[src/rtl/uart_rx_pkg.sv]
// Shared definitions for the UART receive path.
// Provides the receiver state enum and the oversampling constants used to
// place sample points inside each bit cell.
package uart_rx_pkg;

    typedef enum logic [2:0] {
        IDLE,
        START,
        DATA,
        PARITY,
        STOP
    } rx_state_t;

    localparam int unsigned TICKS_PER_BIT = 16;
    localparam int unsigned SMP_W         = $clog2(TICKS_PER_BIT);

    // Sample offsets within a bit cell, counted in baud ticks.
    localparam logic [SMP_W-1:0] START_SAMPLE = SMP_W'(7);
    localparam logic [SMP_W-1:0] MID_SAMPLE   = SMP_W'(15);

endpackage

[src/rtl/uart_rx_sync.sv]
// Metastability synchronizer: a chain of SYNC_STAGES flops, all reset to 1
// so an idle-high serial line does not look like a start bit after reset.
// Ports:
//   clk      system clock
//   reset_n  asynchronous active-low reset
//   d        asynchronous input
//   q        synchronized output
module uart_rx_sync #(
    parameter int unsigned SYNC_STAGES = 2
) (
    input  logic clk,
    input  logic reset_n,
    input  logic d,
    output logic q
);

    logic [SYNC_STAGES-1:0] sync_q;

    always_ff @(posedge clk or negedge reset_n) begin
        if (!reset_n) begin
            sync_q <= '1;
        end else begin
            sync_q <= {sync_q[SYNC_STAGES-2:0], d};
        end
    end

    assign q = sync_q[SYNC_STAGES-1];

endmodule

[src/rtl/uart_rx_deserializer.sv]
// UART receive stage: oversamples rx on the x16 baud enable, qualifies the
// start bit, shifts in 7/8 data bits LSB-first, checks optional parity and
// the stop bit, and holds one byte plus sticky error flags for the consumer.
// Ports:
//   clk, reset_n           clock and asynchronous active-low reset
//   baud_clock             x16 baud tick enable
//   rx                     asynchronous serial input (idle high)
//   bit8, parity_en,
//   odd_n_even             frame format controls
//   read_rx_byte           consumer pop; clears ready and all flags
//   rx_byte, rx_ready      held byte and its valid flag
//   parity_err,
//   framing_err, overflow  sticky status flags for the held byte
module uart_rx_deserializer
    import uart_rx_pkg::*;
#(
    parameter int unsigned SYNC_STAGES = 2
) (
    input  logic       clk,
    input  logic       reset_n,
    input  logic       baud_clock,
    input  logic       rx,
    input  logic       bit8,
    input  logic       parity_en,
    input  logic       odd_n_even,
    input  logic       read_rx_byte,
    output logic [7:0] rx_byte,
    output logic       rx_ready,
    output logic       parity_err,
    output logic       framing_err,
    output logic       overflow
);

    logic rx_s;

    uart_rx_sync #(
        .SYNC_STAGES(SYNC_STAGES)
    ) u_sync (
        .clk    (clk),
        .reset_n(reset_n),
        .d      (rx),
        .q      (rx_s)
    );

    rx_state_t        state_q, state_d;
    logic [SMP_W-1:0] smp_cnt_q, smp_cnt_d;
    logic [2:0]       bit_cnt_q, bit_cnt_d;
    logic [7:0]       shift_q, shift_d;
    logic             par_acc_q, par_acc_d;
    logic             par_err_q, par_err_d;
    logic             frame_done;
    logic [2:0]       last_bit;
    logic [7:0]       rx_word;

    logic [7:0] rx_byte_q;
    logic       rx_ready_q, parity_err_q, framing_err_q, overflow_q;

    assign last_bit = bit8 ? 3'd7 : 3'd6;
    // Bits are shifted in at the MSB, so a 7-bit frame sits in [7:1].
    assign rx_word  = bit8 ? shift_q : {1'b0, shift_q[7:1]};

    always_comb begin
        state_d    = state_q;
        smp_cnt_d  = smp_cnt_q;
        bit_cnt_d  = bit_cnt_q;
        shift_d    = shift_q;
        par_acc_d  = par_acc_q;
        par_err_d  = par_err_q;
        frame_done = 1'b0;

        if (baud_clock) begin
            unique case (state_q)
                IDLE: begin
                    if (!rx_s) begin
                        state_d   = START;
                        smp_cnt_d = '0;
                    end
                end
                START: begin
                    if (smp_cnt_q == START_SAMPLE) begin
                        smp_cnt_d = '0;
                        if (!rx_s) begin
                            state_d   = DATA;
                            bit_cnt_d = '0;
                            par_acc_d = 1'b0;
                            par_err_d = 1'b0;
                        end else begin
                            // Start bit not held to mid-cell: a line glitch.
                            state_d = IDLE;
                        end
                    end else begin
                        smp_cnt_d = smp_cnt_q + 1'b1;
                    end
                end
                DATA: begin
                    // The counter wraps 15 -> 0, keeping the next bit's sample
                    // exactly one bit cell later.
                    smp_cnt_d = smp_cnt_q + 1'b1;
                    if (smp_cnt_q == MID_SAMPLE) begin
                        shift_d   = {rx_s, shift_q[7:1]};
                        par_acc_d = par_acc_q ^ rx_s;
                        bit_cnt_d = bit_cnt_q + 1'b1;
                        // >= so a mid-frame change of bit8 still terminates.
                        if (bit_cnt_q >= last_bit) begin
                            state_d = parity_en ? PARITY : STOP;
                        end
                    end
                end
                PARITY: begin
                    smp_cnt_d = smp_cnt_q + 1'b1;
                    if (smp_cnt_q == MID_SAMPLE) begin
                        par_err_d = rx_s ^ par_acc_q ^ odd_n_even;
                        state_d   = STOP;
                    end
                end
                STOP: begin
                    smp_cnt_d = smp_cnt_q + 1'b1;
                    if (smp_cnt_q == MID_SAMPLE) begin
                        // Leave at mid stop bit so a back-to-back start edge
                        // is not missed.
                        frame_done = 1'b1;
                        state_d    = IDLE;
                        smp_cnt_d  = '0;
                    end
                end
                default: begin
                    state_d   = IDLE;
                    smp_cnt_d = '0;
                end
            endcase
        end
    end

    always_ff @(posedge clk or negedge reset_n) begin
        if (!reset_n) begin
            state_q   <= IDLE;
            smp_cnt_q <= '0;
            bit_cnt_q <= '0;
            shift_q   <= '0;
            par_acc_q <= 1'b0;
            par_err_q <= 1'b0;
        end else begin
            state_q   <= state_d;
            smp_cnt_q <= smp_cnt_d;
            bit_cnt_q <= bit_cnt_d;
            shift_q   <= shift_d;
            par_acc_q <= par_acc_d;
            par_err_q <= par_err_d;
        end
    end

    // A read in the completion cycle frees the holding register first, so
    // the new frame loads instead of overflowing.
    always_ff @(posedge clk or negedge reset_n) begin
        if (!reset_n) begin
            rx_byte_q     <= '0;
            rx_ready_q    <= 1'b0;
            parity_err_q  <= 1'b0;
            framing_err_q <= 1'b0;
            overflow_q    <= 1'b0;
        end else if (frame_done && rx_ready_q && !read_rx_byte) begin
            overflow_q <= 1'b1;
        end else if (frame_done) begin
            rx_byte_q     <= rx_word;
            rx_ready_q    <= 1'b1;
            parity_err_q  <= par_err_q;
            framing_err_q <= ~rx_s;
            overflow_q    <= 1'b0;
        end else if (read_rx_byte && rx_ready_q) begin
            rx_ready_q    <= 1'b0;
            parity_err_q  <= 1'b0;
            framing_err_q <= 1'b0;
            overflow_q    <= 1'b0;
        end
    end

    assign rx_byte     = rx_byte_q;
    assign rx_ready    = rx_ready_q;
    assign parity_err  = parity_err_q;
    assign framing_err = framing_err_q;
    assign overflow    = overflow_q;

endmodule

[config.mk]
export PLATFORM = asap7
export DESIGN_NAME = uart_rx_deserializer
export DESIGN_NICKNAME = d
export VERILOG_FILES = /design/src/rtl/uart_rx_pkg.sv /design/src/rtl/uart_rx_sync.sv /design/src/rtl/uart_rx_deserializer.sv
export SDC_FILE = /design/constraint.sdc
export NUM_CORES = 1
export LEC_CHECK = 0
export BUFFER_PORTS_ARGS = -buffer_cell BUFx2_ASAP7_75t_R
export CAP_MARGIN = 20
export CORE_MARGIN = 2
export CORE_UTILIZATION = 35
export CORNER = TC
export CTS_CLUSTER_DIAMETER = 15
export DETAILED_ROUTE_END_ITERATION = 7
export GPL_TIMING_DRIVEN = 0
export PLACE_DENSITY = 0.56
export SLEW_MARGIN = 5
export SYNTH_ARGS = -nofsm -noshare
export SYNTH_HDL_FRONTEND = slang
export SYNTH_SLANG_ARGS = --single-unit
export TNS_END_PERCENT = 10
[constraint.sdc]
# times in ps, capacitances in fF
create_clock -name clk -period 280 [get_ports clk]
set_clock_uncertainty 10 [all_clocks]
set_input_delay 28 -clock clk [delete_from_list [all_inputs] [get_ports clk]]
set_output_delay 28 -clock clk [all_outputs]
set_load 5 [all_outputs]
==> summary.md, run 1 <==
| Metric | Value |
|---|---|
| Outcome | `finished, violations left` |
| Failing checks | `negative setup slack` |
| DR iter-0 viols | `59` |
| TritonCTS Buffers | `5` |
| Die H | `12.84 um` |
| Avg Cell Area, Syn | `0.1416 um^2` |
| Clock latency on the worst-skew pair | `54 ps` |
| Register Area | `12.89 um^2` |
| Nets | `277` |
| Sequential-to-total area share from yosys stat | `0.4717` |
| Startpoint Class | `register` |
| Yosys cell types | `24` |
| Ratio of cells with drive above 1 in the final layout | `0.3556` |
| Port bufs | `18` |
| Top-count cell post-synth | `DFFASRHQNx1` |
| Worst setup margin | `-5.296 ps` |
| Post-synth ARST share | `1.000` |
| Worst hold path type | `input port to async pin` |
| Filler Cell Count | `433` |
| Max-Cap Viols | `0` |
| DR DRC count | `0` |
| Placed Cells | `308` |
| Max incr delay on CP | `70 ps` |
| Final period util | `1.019` |
| Die X | `12.84 um` |
| Vias in the first global route | `1756` |
| Post-DR wirelength/cell | `1.413 um` |
| Leading area contributor after synthesis | `DFFASRHQNx1` |
| Routed Antenna Nets | `0` |
| Largest net degree at the start of global routing | `35` |
| Crit path DAT | `309 ps` |
| Flop2flop setup slack | `-5 ps` |
| Antenna Cells | `0` |
| GPL Wtd Cong | `0.5103` |
| Clock sink total | `34` |
| WL final | `472 um` |
| Initial Util | `0.3615` |
| Post-synth top cells | `DFFASRHQNx1 (34), INVx1 (27), OA21x2 (23)` |
| Worst R2R Path Depth | `6` |
| I/O Pins | `20` |
| Mapped Area | `27.32 um^2` |
| Vias per cell | `5.563` |
| CTS clock-pin slew for the worst setup and hold paths | `37 ps` |
| Global-route wire length before repair | `820 um` |
| Synth Instances | `193` |
| CTS tree | `done` |
| Post-DP HPWL | `340.5 um` |
| Critical path's slowest cell | `DFFASRHQNx1` |
| Final Hold Vio Count | `0` |
| Root Driver | `BUFx2` |
| WS Path Type | `register to register` |
| Worst Max-Slew Pin Slew | `151.1 ps` |
| Max clock buf depth | `2` |
| Max Clock Freq | `3505 MHz` |
| Pwr per Cell Area | `18970 nW/um^2` |
| Hold WS | `1.627 ps` |
| GRT Util Overall | `0.03757` |
| Cell area after layout | `34.51 um^2` |
| Crit path capture | `state_q[0]$_DFFE_PN0P_` |
| Req. time, crit path | `304 ps` |
| RR Startpoint | `smp_cnt_q[1]$_DFFE_PN0P_` |
| Placed cell areas | `31.96 um^2` |
| Main area contributors after synthesis | `DFFASRHQNx1 (47%), OA21x2 (8.6%), AO21x1 (6.1%)` |
| Post-route setup TNS | `-15.34 ps` |
| RSZ-0062 raised after global routing | `true` |
| Max Slew Vio Count | `0` |
| Worst-path fanout max | `5` |
| Top FF cell, synth | `DFFASRHQNx1` |
| H-tree levels | `2` |
| Layout area overhead | `26.31%` |
| Register bit total from synthesis | `34` |
| Die area | `164.7 um^2` |
| # setup viols final | `7` |
| LEAKAGE | `0.02523 uW` |
| FF-to-FF End | `state_q[0]$_DFFE_PN0P_` |
| Synth warnings | `1` |
| Pre-antenna DRT Iters | `2` |
| Post-synth top area share | `0.4717` |
| Critical Path Start | `smp_cnt_q[1]$_DFFE_PN0P_` |
| Worst setup EP type | `register` |
| Total number of vias | `1858` |
| Area of the multi-input gates | `12.52 um^2` |
| Critical path cell sequence | `BUFx3, OR3x1, OA211x2, OA21x2, OR5x1, OAI21x1` |
| Overflow after GRT | `0` |
| Core Box Area | `75.58 um^2` |
| VDD IR max | `4068 uV` |
| Post-layout min period | `285.3 ps` |
| Row count | `32` |
| Slew HR | `0.5277` |
| Post-Layout Cell Count | `334` |
metrics by stage:
stage          setup WS, ps  total power [uW]    util
2_1_floorplan        -22.40             490.8       -
3_3_place_gp         -40.87             534.1  0.4228
3_5_place_dp         -38.93             535.1  0.4228
4_1_cts              -12.17             661.8  0.4541
5_1_grt              -12.75             681.3  0.4566
6_report             -5.296             654.6  0.4566
per-layer routing:
metal	up-vias	part of all wire	global-route usage	routed length (um)
M6	0	0	0	0
M3	48	0.48	0.07170	227
M7	-	0	0	0
M2	1031	0.42	0.08377	200
M4	16	0.055	0.01281	26
M1	763	-	-	-
M5	0	0.036	0.01535	17
kinds of logic (layout without fill, tap and decap cells):
logic type | after synthesis | in the layout | share of synthesized area
compound gates | 65 | 65 | 0.2513
xor+xnor | 3 | 3 | 0.01761
buf+inv | 35 | 79 | 0.07044
flops | 34 | 34 | 0.4717
other cells | 1 | 34 | 0.001601
simple gates | 55 | 55 | 0.1873
what timing repair did:
action                                  in CTS  in global routing
hold buffers                                 6                  1
endpoints found under the hold margin       37                  1
endpoints found under the setup margin      21                 21
cloned                                       0                  1
pin swaps                                    4                  2
setup buffers                               11                  0
gates resized for setup                      1                  6
layout by cell type (no fill, tap or decap), types with 2 or more instances in the layout:
master and instances:
AND2x2 8, AND3x1 9, AND4x1 2, AO21x1 19
AOI21x1 8, BUFx2 34, BUFx3 10, BUFx6f 5
DFFASRHQNx1 34, INVx1 26, NAND2x1 19, NOR2x1 2
NOR3x1 2, OA211x2 3, OA21x2 23, OAI21x1 9
OAI22x1 2, OR2x2 4, OR3x1 2, OR4x1 3
OR5x1 3, TIEHIx1 34, XNOR2x2 3
final cells by class:
class,instances,share of cell area
well taps,64,0.05408
multi-input cells,123,0.3629
inverters,27,0.03464
flip-flops and latches,34,0.3735
repair buffers,37,0.08830
tie cells,34,0.04309
clock inverters,1,0.002535
clock buffers,7,0.02155
plain buffers,7,0.01943
worst min-delay path by stage:
stage | to | startpoint
2_1_floorplan | u_sync.sync_q[0]$_DFF_PN1_ | reset_n
3_3_place_gp | u_sync.sync_q[0]$_DFF_PN1_ | rx
3_5_place_dp | u_sync.sync_q[0]$_DFF_PN1_ | rx
4_1_cts | rx_ready$_DFFE_PN0P_ | read_rx_byte
5_1_grt | state_q[1]$_DFFE_PN0P_ | reset_n
6_report | state_q[1]$_DFFE_PN0P_ | reset_n
sequential cells by signal, indices dropped and copies added (netlist names), 2 cells and up:
name	flops
smp_cnt_q	4
shift_q	8
state_q	3
bit_cnt_q	3
u_sync.sync_q	2
rx_byte	8
worst max-delay path: cells and delay by family (launching register included):
kind,cells,cell delay [ps]
compound gates,3,75
buf+inv,1,30
flops,1,70
simple gates,2,82
power breakdown:
group | internal, uW | switching [uW] | leakage, uW | total [uW]
clock network | 46.7 | 52.0 | 0.000989 | 98.7
registers | 189 | 34.0 | 0.00598 | 223
logic | 164 | 169 | 0.0183 | 333
total | 399 | 255 | 0.0252 | 655
Power figures use the tool's default switching activity.
==> run 2, diff against run 1 <==
--- a/config.mk
+++ b/config.mk
@@ -7,13 +7,15 @@
 export LEC_CHECK = 0
 export BUFFER_PORTS_ARGS = -buffer_cell BUFx2_ASAP7_75t_R
 export CAP_MARGIN = 20
+export CELL_PAD_IN_SITES_DETAIL_PLACEMENT = 1
+export CELL_PAD_IN_SITES_GLOBAL_PLACEMENT = 2
 export CORE_MARGIN = 2
 export CORE_UTILIZATION = 35
 export CORNER = TC
 export CTS_CLUSTER_DIAMETER = 15
 export DETAILED_ROUTE_END_ITERATION = 7
 export GPL_TIMING_DRIVEN = 0
-export PLACE_DENSITY = 0.56
+export PLACE_DENSITY = 0.75
 export SLEW_MARGIN = 5
 export SYNTH_ARGS = -nofsm -noshare
 export SYNTH_HDL_FRONTEND = slang
==> summary.md, run 2 (same netlist as run 1, synthesis figures left out) <==
| Metric | Value |
|---|---|
| Outcome | `finished, violations left` |
| Failing checks | `negative setup slack` |
| Core Box Area | `75.58 um^2 (unchanged)` |
| GRT Util Overall | `0.03844 (+0.0008686)` |
| WL final | `491 um (+4.0%)` |
| # setup viols final | `16 (+9)` |
| Pwr per Cell Area | `19070 nW/um^2 (+0.52%)` |
| I/O Pins | `20 (unchanged)` |
| Overflow after GRT | `0 (unchanged)` |
| Worst setup margin | `-10.91 ps (-5.617 ps)` |
| Worst Max-Slew Pin Slew | `153.8 ps (+2.687 ps)` |
| Die H | `12.84 um (unchanged)` |
| Critical path's slowest cell | `DFFASRHQNx1` |
| Final Hold Vio Count | `0 (unchanged)` |
| Root Driver | `BUFx2` |
| Post-DR wirelength/cell | `1.479 um (+4.7%)` |
| Ratio of cells with drive above 1 in the final layout | `0.3582 (+0.002653)` |
| Max Slew Vio Count | `0 (unchanged)` |
| Max-Cap Viols | `0 (unchanged)` |
| Post-DP HPWL | `369.8 um (+8.6%)` |
| Vias in the first global route | `1815 (+3.4%)` |
| Req. time, crit path | `320 ps (+16 ps)` |
| Seq pwr share | `0.345 (+0.005)` |
| Routed length on M3 | `240 um (+5.7%)` |
| Total number of vias | `1834 (-1.3%)` |
| Global-route wire length before repair | `835 um (+1.8%)` |
| DR DRC count | `0 (unchanged)` |
| Sw Pwr | `254.7 uW (-0.25%)` |
| Overall Power | `651.8 uW (-0.42%)` |
| Clock sink total | `34 (unchanged)` |
| Routed Antenna Nets | `0 (unchanged)` |
| Antenna Cells | `0 (unchanged)` |
| Initial Util | `0.3615 (unchanged)` |
| Max clock buf depth | `2 (unchanged)` |
| Util after Layout | `0.4524 (-0.004244)` |
| Slew HR | `0.5193 (-0.008395)` |
| WS Path Type | `register to register` |
| Die X | `12.84 um (unchanged)` |
| Startpoint Class | `register` |
| RSZ-0062 raised after global routing | `true` |
| Most frequent CP cell | `BUFx6f` |
| TritonCTS Buffers | `5 (unchanged)` |
| Clock latency on the worst-skew pair | `52 ps (-2 ps)` |
| Comb power frac | `0.507 (-0.002)` |
| LEAKAGE | `0.02446 uW (-3.1%)` |
| Layout area overhead | `25.13%` |
| GPL Wtd Cong | `0.5184 (+1.6%)` |
| H-tree levels | `2 (unchanged)` |
| CTS tree | `done` |
| Largest net degree at the start of global routing | `35 (unchanged)` |
| VDD IR max | `3056 uV (-25%)` |
| Vias per cell | `5.524 (-0.70%)` |
| Worst hold path type | `input port to async pin` |
| Row count | `32 (unchanged)` |
| Critical path cell sequence | `BUFx6f, OR4x1, OR5x1, OR2x2, BUFx6f, AO21x1, OA21x2` |
| Hold WS | `1.398 ps (-0.2293 ps)` |
| Int Pwr | `397.1 uW (-0.52%)` |
| DR WL M4 | `30 um (+15%)` |
| Cell area after layout | `34.19 um^2 (-0.93%)` |
| Pre-antenna DRT Iters | `3 (+1)` |
| M2 Routed Length | `205 um (+2.5%)` |
| Clk pwr share | `0.148 (-0.003)` |
| Worst-path fanout max | `10 (+5)` |
| Port bufs | `18 (unchanged)` |
| Placed cell areas | `31.96 um^2 (unchanged)` |
| Most frequent cells in the layout | `BUFx2 (34), DFFASRHQNx1 (34), TIEHIx1 (34), INVx1 (24), OA21x2 (23)` |
| Max incr delay on CP | `65 ps (-4 ps)` |
| Worst setup EP type | `register` |
| DR iter-0 viols | `74 (+25%)` |
| Post-layout min period | `290.9 ps (+5.617 ps)` |
| Dpl ws | `-41.35 ps (-2.423 ps)` |
| Nets | `275 (-0.72%)` |
| Max Clock Freq | `3437 MHz (-1.9%)` |
| Sw frac | `0.3907 (+0.0006496)` |
| Final period util | `1.039 (+0.02006)` |
| Flop2flop setup slack | `-11 ps (-6 ps)` |
| CTS clock-pin slew for the worst setup and hold paths | `33 ps (-3 ps)` |
| Crit path DAT | `331 ps (+21 ps)` |
| Die area | `164.7 um^2 (unchanged)` |
-- run 2: cell types whose count changed in the layout (fill, tap and decap cells not counted) --
cell and change:
INVx1 -2, AND2x2 +1, INVx2 +2, AND2x4 -1
BUFx6f -2
-- run 2: worst max-delay path, delay by kind of cell (launching register included) --
| kind | cells | cell delay [ps] |
|---|---|---|
| DFF | 1 | 65 |
| buffers and inverters | 2 | 46 |
| and+or+nand+nor | 3 | 126 |
| AOI/OAI and AO/OA | 2 | 40 |
-- run 2: path summary, 6_finish.rpt --
kind / from / end / cells past startpoint
max: smp_cnt_q[0]$_DFFE_PN0P_ / rx_byte[7]$_DFFE_PN0P_ / 7
min: reset_n / overflow$_DFFE_PN0P_ / 2
max reg2reg: smp_cnt_q[0]$_DFFE_PN0P_ / rx_byte[7]$_DFFE_PN0P_ / 7
min reg2reg: u_sync.sync_q[0]$_DFF_PN1_ / u_sync.sync_q[1]$_DFF_PN1_ / 1
max in group asynchronous: reset_n / u_sync.sync_q[0]$_DFF_PN1_ / 2
min in group clk: bit8 / rx_byte[7]$_DFFE_PN0P_ / 3
-- run 2: power by group through the flow --
stage | clock network (uW) | registers [uW] | logic (uW)
floorplan | 0 | 233 | 257
global placement | 0 | 239 | 297
detailed placement | 0 | 240 | 298
CTS | 99.6 | 225 | 332
global route | 104 | 228 | 349
finish | 96.6 | 225 | 330
-- run 2: timing repair --
action,in CTS,in global routing
hold buffers,7,0
endpoints found under the setup margin,25,23
pin swaps,5,2
hold endpoints to repair,37,0
resized for setup,4,1
setup buffers,9,0
-- run 2: per-stage QoR --
step,setup TNS (ps),instances
final,-99.01,332
after global routing,-185.4,332
after CTS,-87.66,332
after detailed placement,-701.9,308
after global placement,-711.8,308
after floorplan,-304.1,226
-- run 2: final cells by class --
cell class	instances	area, um^2
multi-input combinational	123	12.47
tap	64	1.866
clock inverter	1	0.08748
tie	34	1.487
buffer	8	0.8165
fill	519	41.39
clock buffer	7	0.7436
timing repair buffer	34	2.610
inverter	27	1.225
sequential	34	12.89
-- run 2: metal layers --
layer,track usage,share of wire
M2,0.08017,0.42
M3,0.07774,0.49
M4,0.01595,0.061
M5,0.01312,0.033
M6,0,0
M7,0,0
==> run 3, diff against run 2 <==
--- a/config.mk
+++ b/config.mk
@@ -9,7 +9,6 @@
 export CAP_MARGIN = 20
 export CELL_PAD_IN_SITES_DETAIL_PLACEMENT = 1
 export CELL_PAD_IN_SITES_GLOBAL_PLACEMENT = 2
-export CORE_MARGIN = 2
 export CORE_UTILIZATION = 35
 export CORNER = TC
 export CTS_CLUSTER_DIAMETER = 15
==> summary.md, run 3 (same netlist as run 1, synthesis figures left out) <==
| Metric | Value |
|---|---|
| Outcome | `finished, violations left` |
| Failing checks | `negative setup slack` |
| GRT Util Overall | `0.05164 (+0.01320)` |
| Core Box Area | `76.05 um^2 (+0.62%)` |
| Filler Cell Count | `511 (-1.5%)` |
| Final period util | `1.017 (-0.02163)` |
| Nets | `275 (unchanged)` |
| Area of the multi-input gates | `12.47 um^2 (unchanged)` |
| Worst setup EP type | `register` |
| RR Startpoint | `state_q[0]$_DFFE_PN0P_` |
| Root Driver | `BUFx2` |
| DR iter-0 viols | `22 (-70%)` |
| Post-layout min period | `284.9 ps (-6.055 ps)` |
| Ratio of cells with drive above 1 in the final layout | `0.3545 (-0.003731)` |
| Post-DR wirelength/cell | `1.401 um (-5.3%)` |
| RSZ-0062 raised after global routing | `true` |
| Worst setup margin | `-4.858 ps (+6.055 ps)` |
| Largest net degree at the start of global routing | `35 (unchanged)` |
| Post-DP HPWL | `344.9 um (-6.7%)` |
| Clock latency on the worst-skew pair | `51 ps (about the same)` |
| Die X | `10.84 um (-16%)` |
| Die area | `117.4 um^2 (-29%)` |
| Pre-antenna DRT Iters | `2 (-1)` |
| Max Clock Freq | `3511 MHz (+2.1%)` |
| I/O Pins | `20 (unchanged)` |
| CTS tree | `done` |
| Total number of vias | `1861 (+1.5%)` |
| Placed Cells | `308 (unchanged)` |
| WS Path Type | `register to register` |
| Req. time, crit path | `305 ps (-15 ps)` |
| Crit path DAT | `310 ps (-21 ps)` |
| Max clock buf depth | `2 (unchanged)` |
| Die H | `10.84 um (-16%)` |
| M2 Routed Length | `202 um (-1.5%)` |
| WL final | `465 um (-5.3%)` |
| Slew HR | `0.5322 (+0.01285)` |
| Worst-path fanout max | `7 (-3)` |
| Routed length on M3 | `234 um (-2.5%)` |
| Max-Cap Viols | `0 (unchanged)` |
| Clock sink total | `34 (unchanged)` |
| GPL Wtd Cong | `0.5009 (-3.4%)` |
| Final Hold Vio Count | `0 (unchanged)` |
| Row count | `32 (unchanged)` |
| Initial Util | `0.3593 (-0.002215)` |
| Worst R2R Path Depth | `5 (-2)` |
| Worst hold path type | `input port to async pin` |
| Startpoint Class | `register` |
| DR DRC count | `0 (unchanged)` |
| TritonCTS Buffers | `5 (unchanged)` |
| Port bufs | `18 (unchanged)` |
| Vias in the first global route | `1808 (-0.39%)` |
| # setup viols final | `13 (-3)` |
| Pwr per Cell Area | `19010 nW/um^2 (-0.31%)` |
| Flop2flop setup slack | `-5 ps (+6 ps)` |
| Post-Layout Cell Count | `332 (unchanged)` |
| Antenna Cells | `0 (unchanged)` |
| Register Area | `12.89 um^2 (unchanged)` |
| Global-route wire length before repair | `801 um (-4.1%)` |
| Vias per cell | `5.605 (+1.5%)` |
| Routed Antenna Nets | `0 (unchanged)` |
| Layout area overhead | `25.08% (about the same)` |
| LEAKAGE | `0.02448 uW (about the same)` |
| H-tree levels | `2 (unchanged)` |
| CTS clock-pin slew for the worst setup and hold paths | `31 ps (-3 ps)` |
| Dpl ws | `-41.45 ps (-0.09500 ps)` |
| Most frequent cells in the layout | `BUFx2 (34), DFFASRHQNx1 (34), TIEHIx1 (34), INVx1 (25), OA21x2 (23)` |
| FF-to-FF End | `state_q[0]$_DFFE_PN0P_` |
| Max Slew Vio Count | `0 (unchanged)` |
| DR WL M4 | `16 um (-47%)` |
| Overflow after GRT | `0 (unchanged)` |
| Worst Max-Slew Pin Slew | `149.7 ps (-4.111 ps)` |
| VDD IR max | `3439 uV (+13%)` |
-- run 3: worst max-delay path by stage --
stage          depth (start not counted)                     end                     start
3_5_place_dp                           6  rx_byte[7]$_DFFE_PN0P_  smp_cnt_q[3]$_DFFE_PN0P_
2_1_floorplan                          6  rx_byte[7]$_DFFE_PN0P_  smp_cnt_q[1]$_DFFE_PN0P_
5_1_grt                                6  rx_byte[2]$_DFFE_PN0P_  smp_cnt_q[0]$_DFFE_PN0P_
3_3_place_gp                           6  rx_byte[7]$_DFFE_PN0P_  smp_cnt_q[3]$_DFFE_PN0P_
4_1_cts                                7  rx_byte[1]$_DFFE_PN0P_  smp_cnt_q[0]$_DFFE_PN0P_
6_report                               5  state_q[0]$_DFFE_PN0P_    state_q[0]$_DFFE_PN0P_
-- run 3: through the flow --
step	hold slack, ps	TNS (ps)	power [uW]	area, um^2	utilization
2_1_floorplan	-8.668	-304.1	490.8	28.78	-
3_3_place_gp	23.52	-708.2	535.4	31.96	0.4202
3_5_place_dp	23.48	-705.0	537.2	31.96	0.4202
4_1_cts	1.491	-159.0	653.2	34.15	0.4490
5_1_grt	0.8616	-147.9	677.1	34.18	0.4494
6_report	2.519	-15.74	649.5	34.18	0.4494
-- run 3: final cells by class --
class,count,area share
plain buffers,7,0.01962
clock buffers,8,0.02389
inverters,27,0.03541
multi-input cells,123,0.3648
flip-flops and latches,34,0.3771
well taps,64,0.05461
tie cells,34,0.04352
repair buffers,35,0.08106
-- run 3: timing repair --
item                       CTS  global route
setup endpoints to repair   23            20
hold buffers                 6             0
setup buffers                8             2
cloned                       1             0
hold endpoints to repair    37             0
pin swaps                    5             5
resized for setup            7             0
-- run 3: report_power, final --
part	internal, uW	total (uW)	switching [uW]
Sequential	189	225	36.4
Clock	48.4	95.2	46.8
Combinational	162	329	167
-- run 3: worst max-delay path: stages, from the launching register on --
cell         delay [ps]
DFFASRHQNx1          90
AND2x2               38
AO31x2               30
AO21x1               35
OR5x1                54
OAI21x1              10
-- run 3: per-layer routing --
metal  global-route usage  part of all wire
M7                      0                 0
M6                      0                 0
M5                0.01563             0.024
M4                0.01538             0.034
M3                 0.1049              0.50
M2                 0.1156              0.43
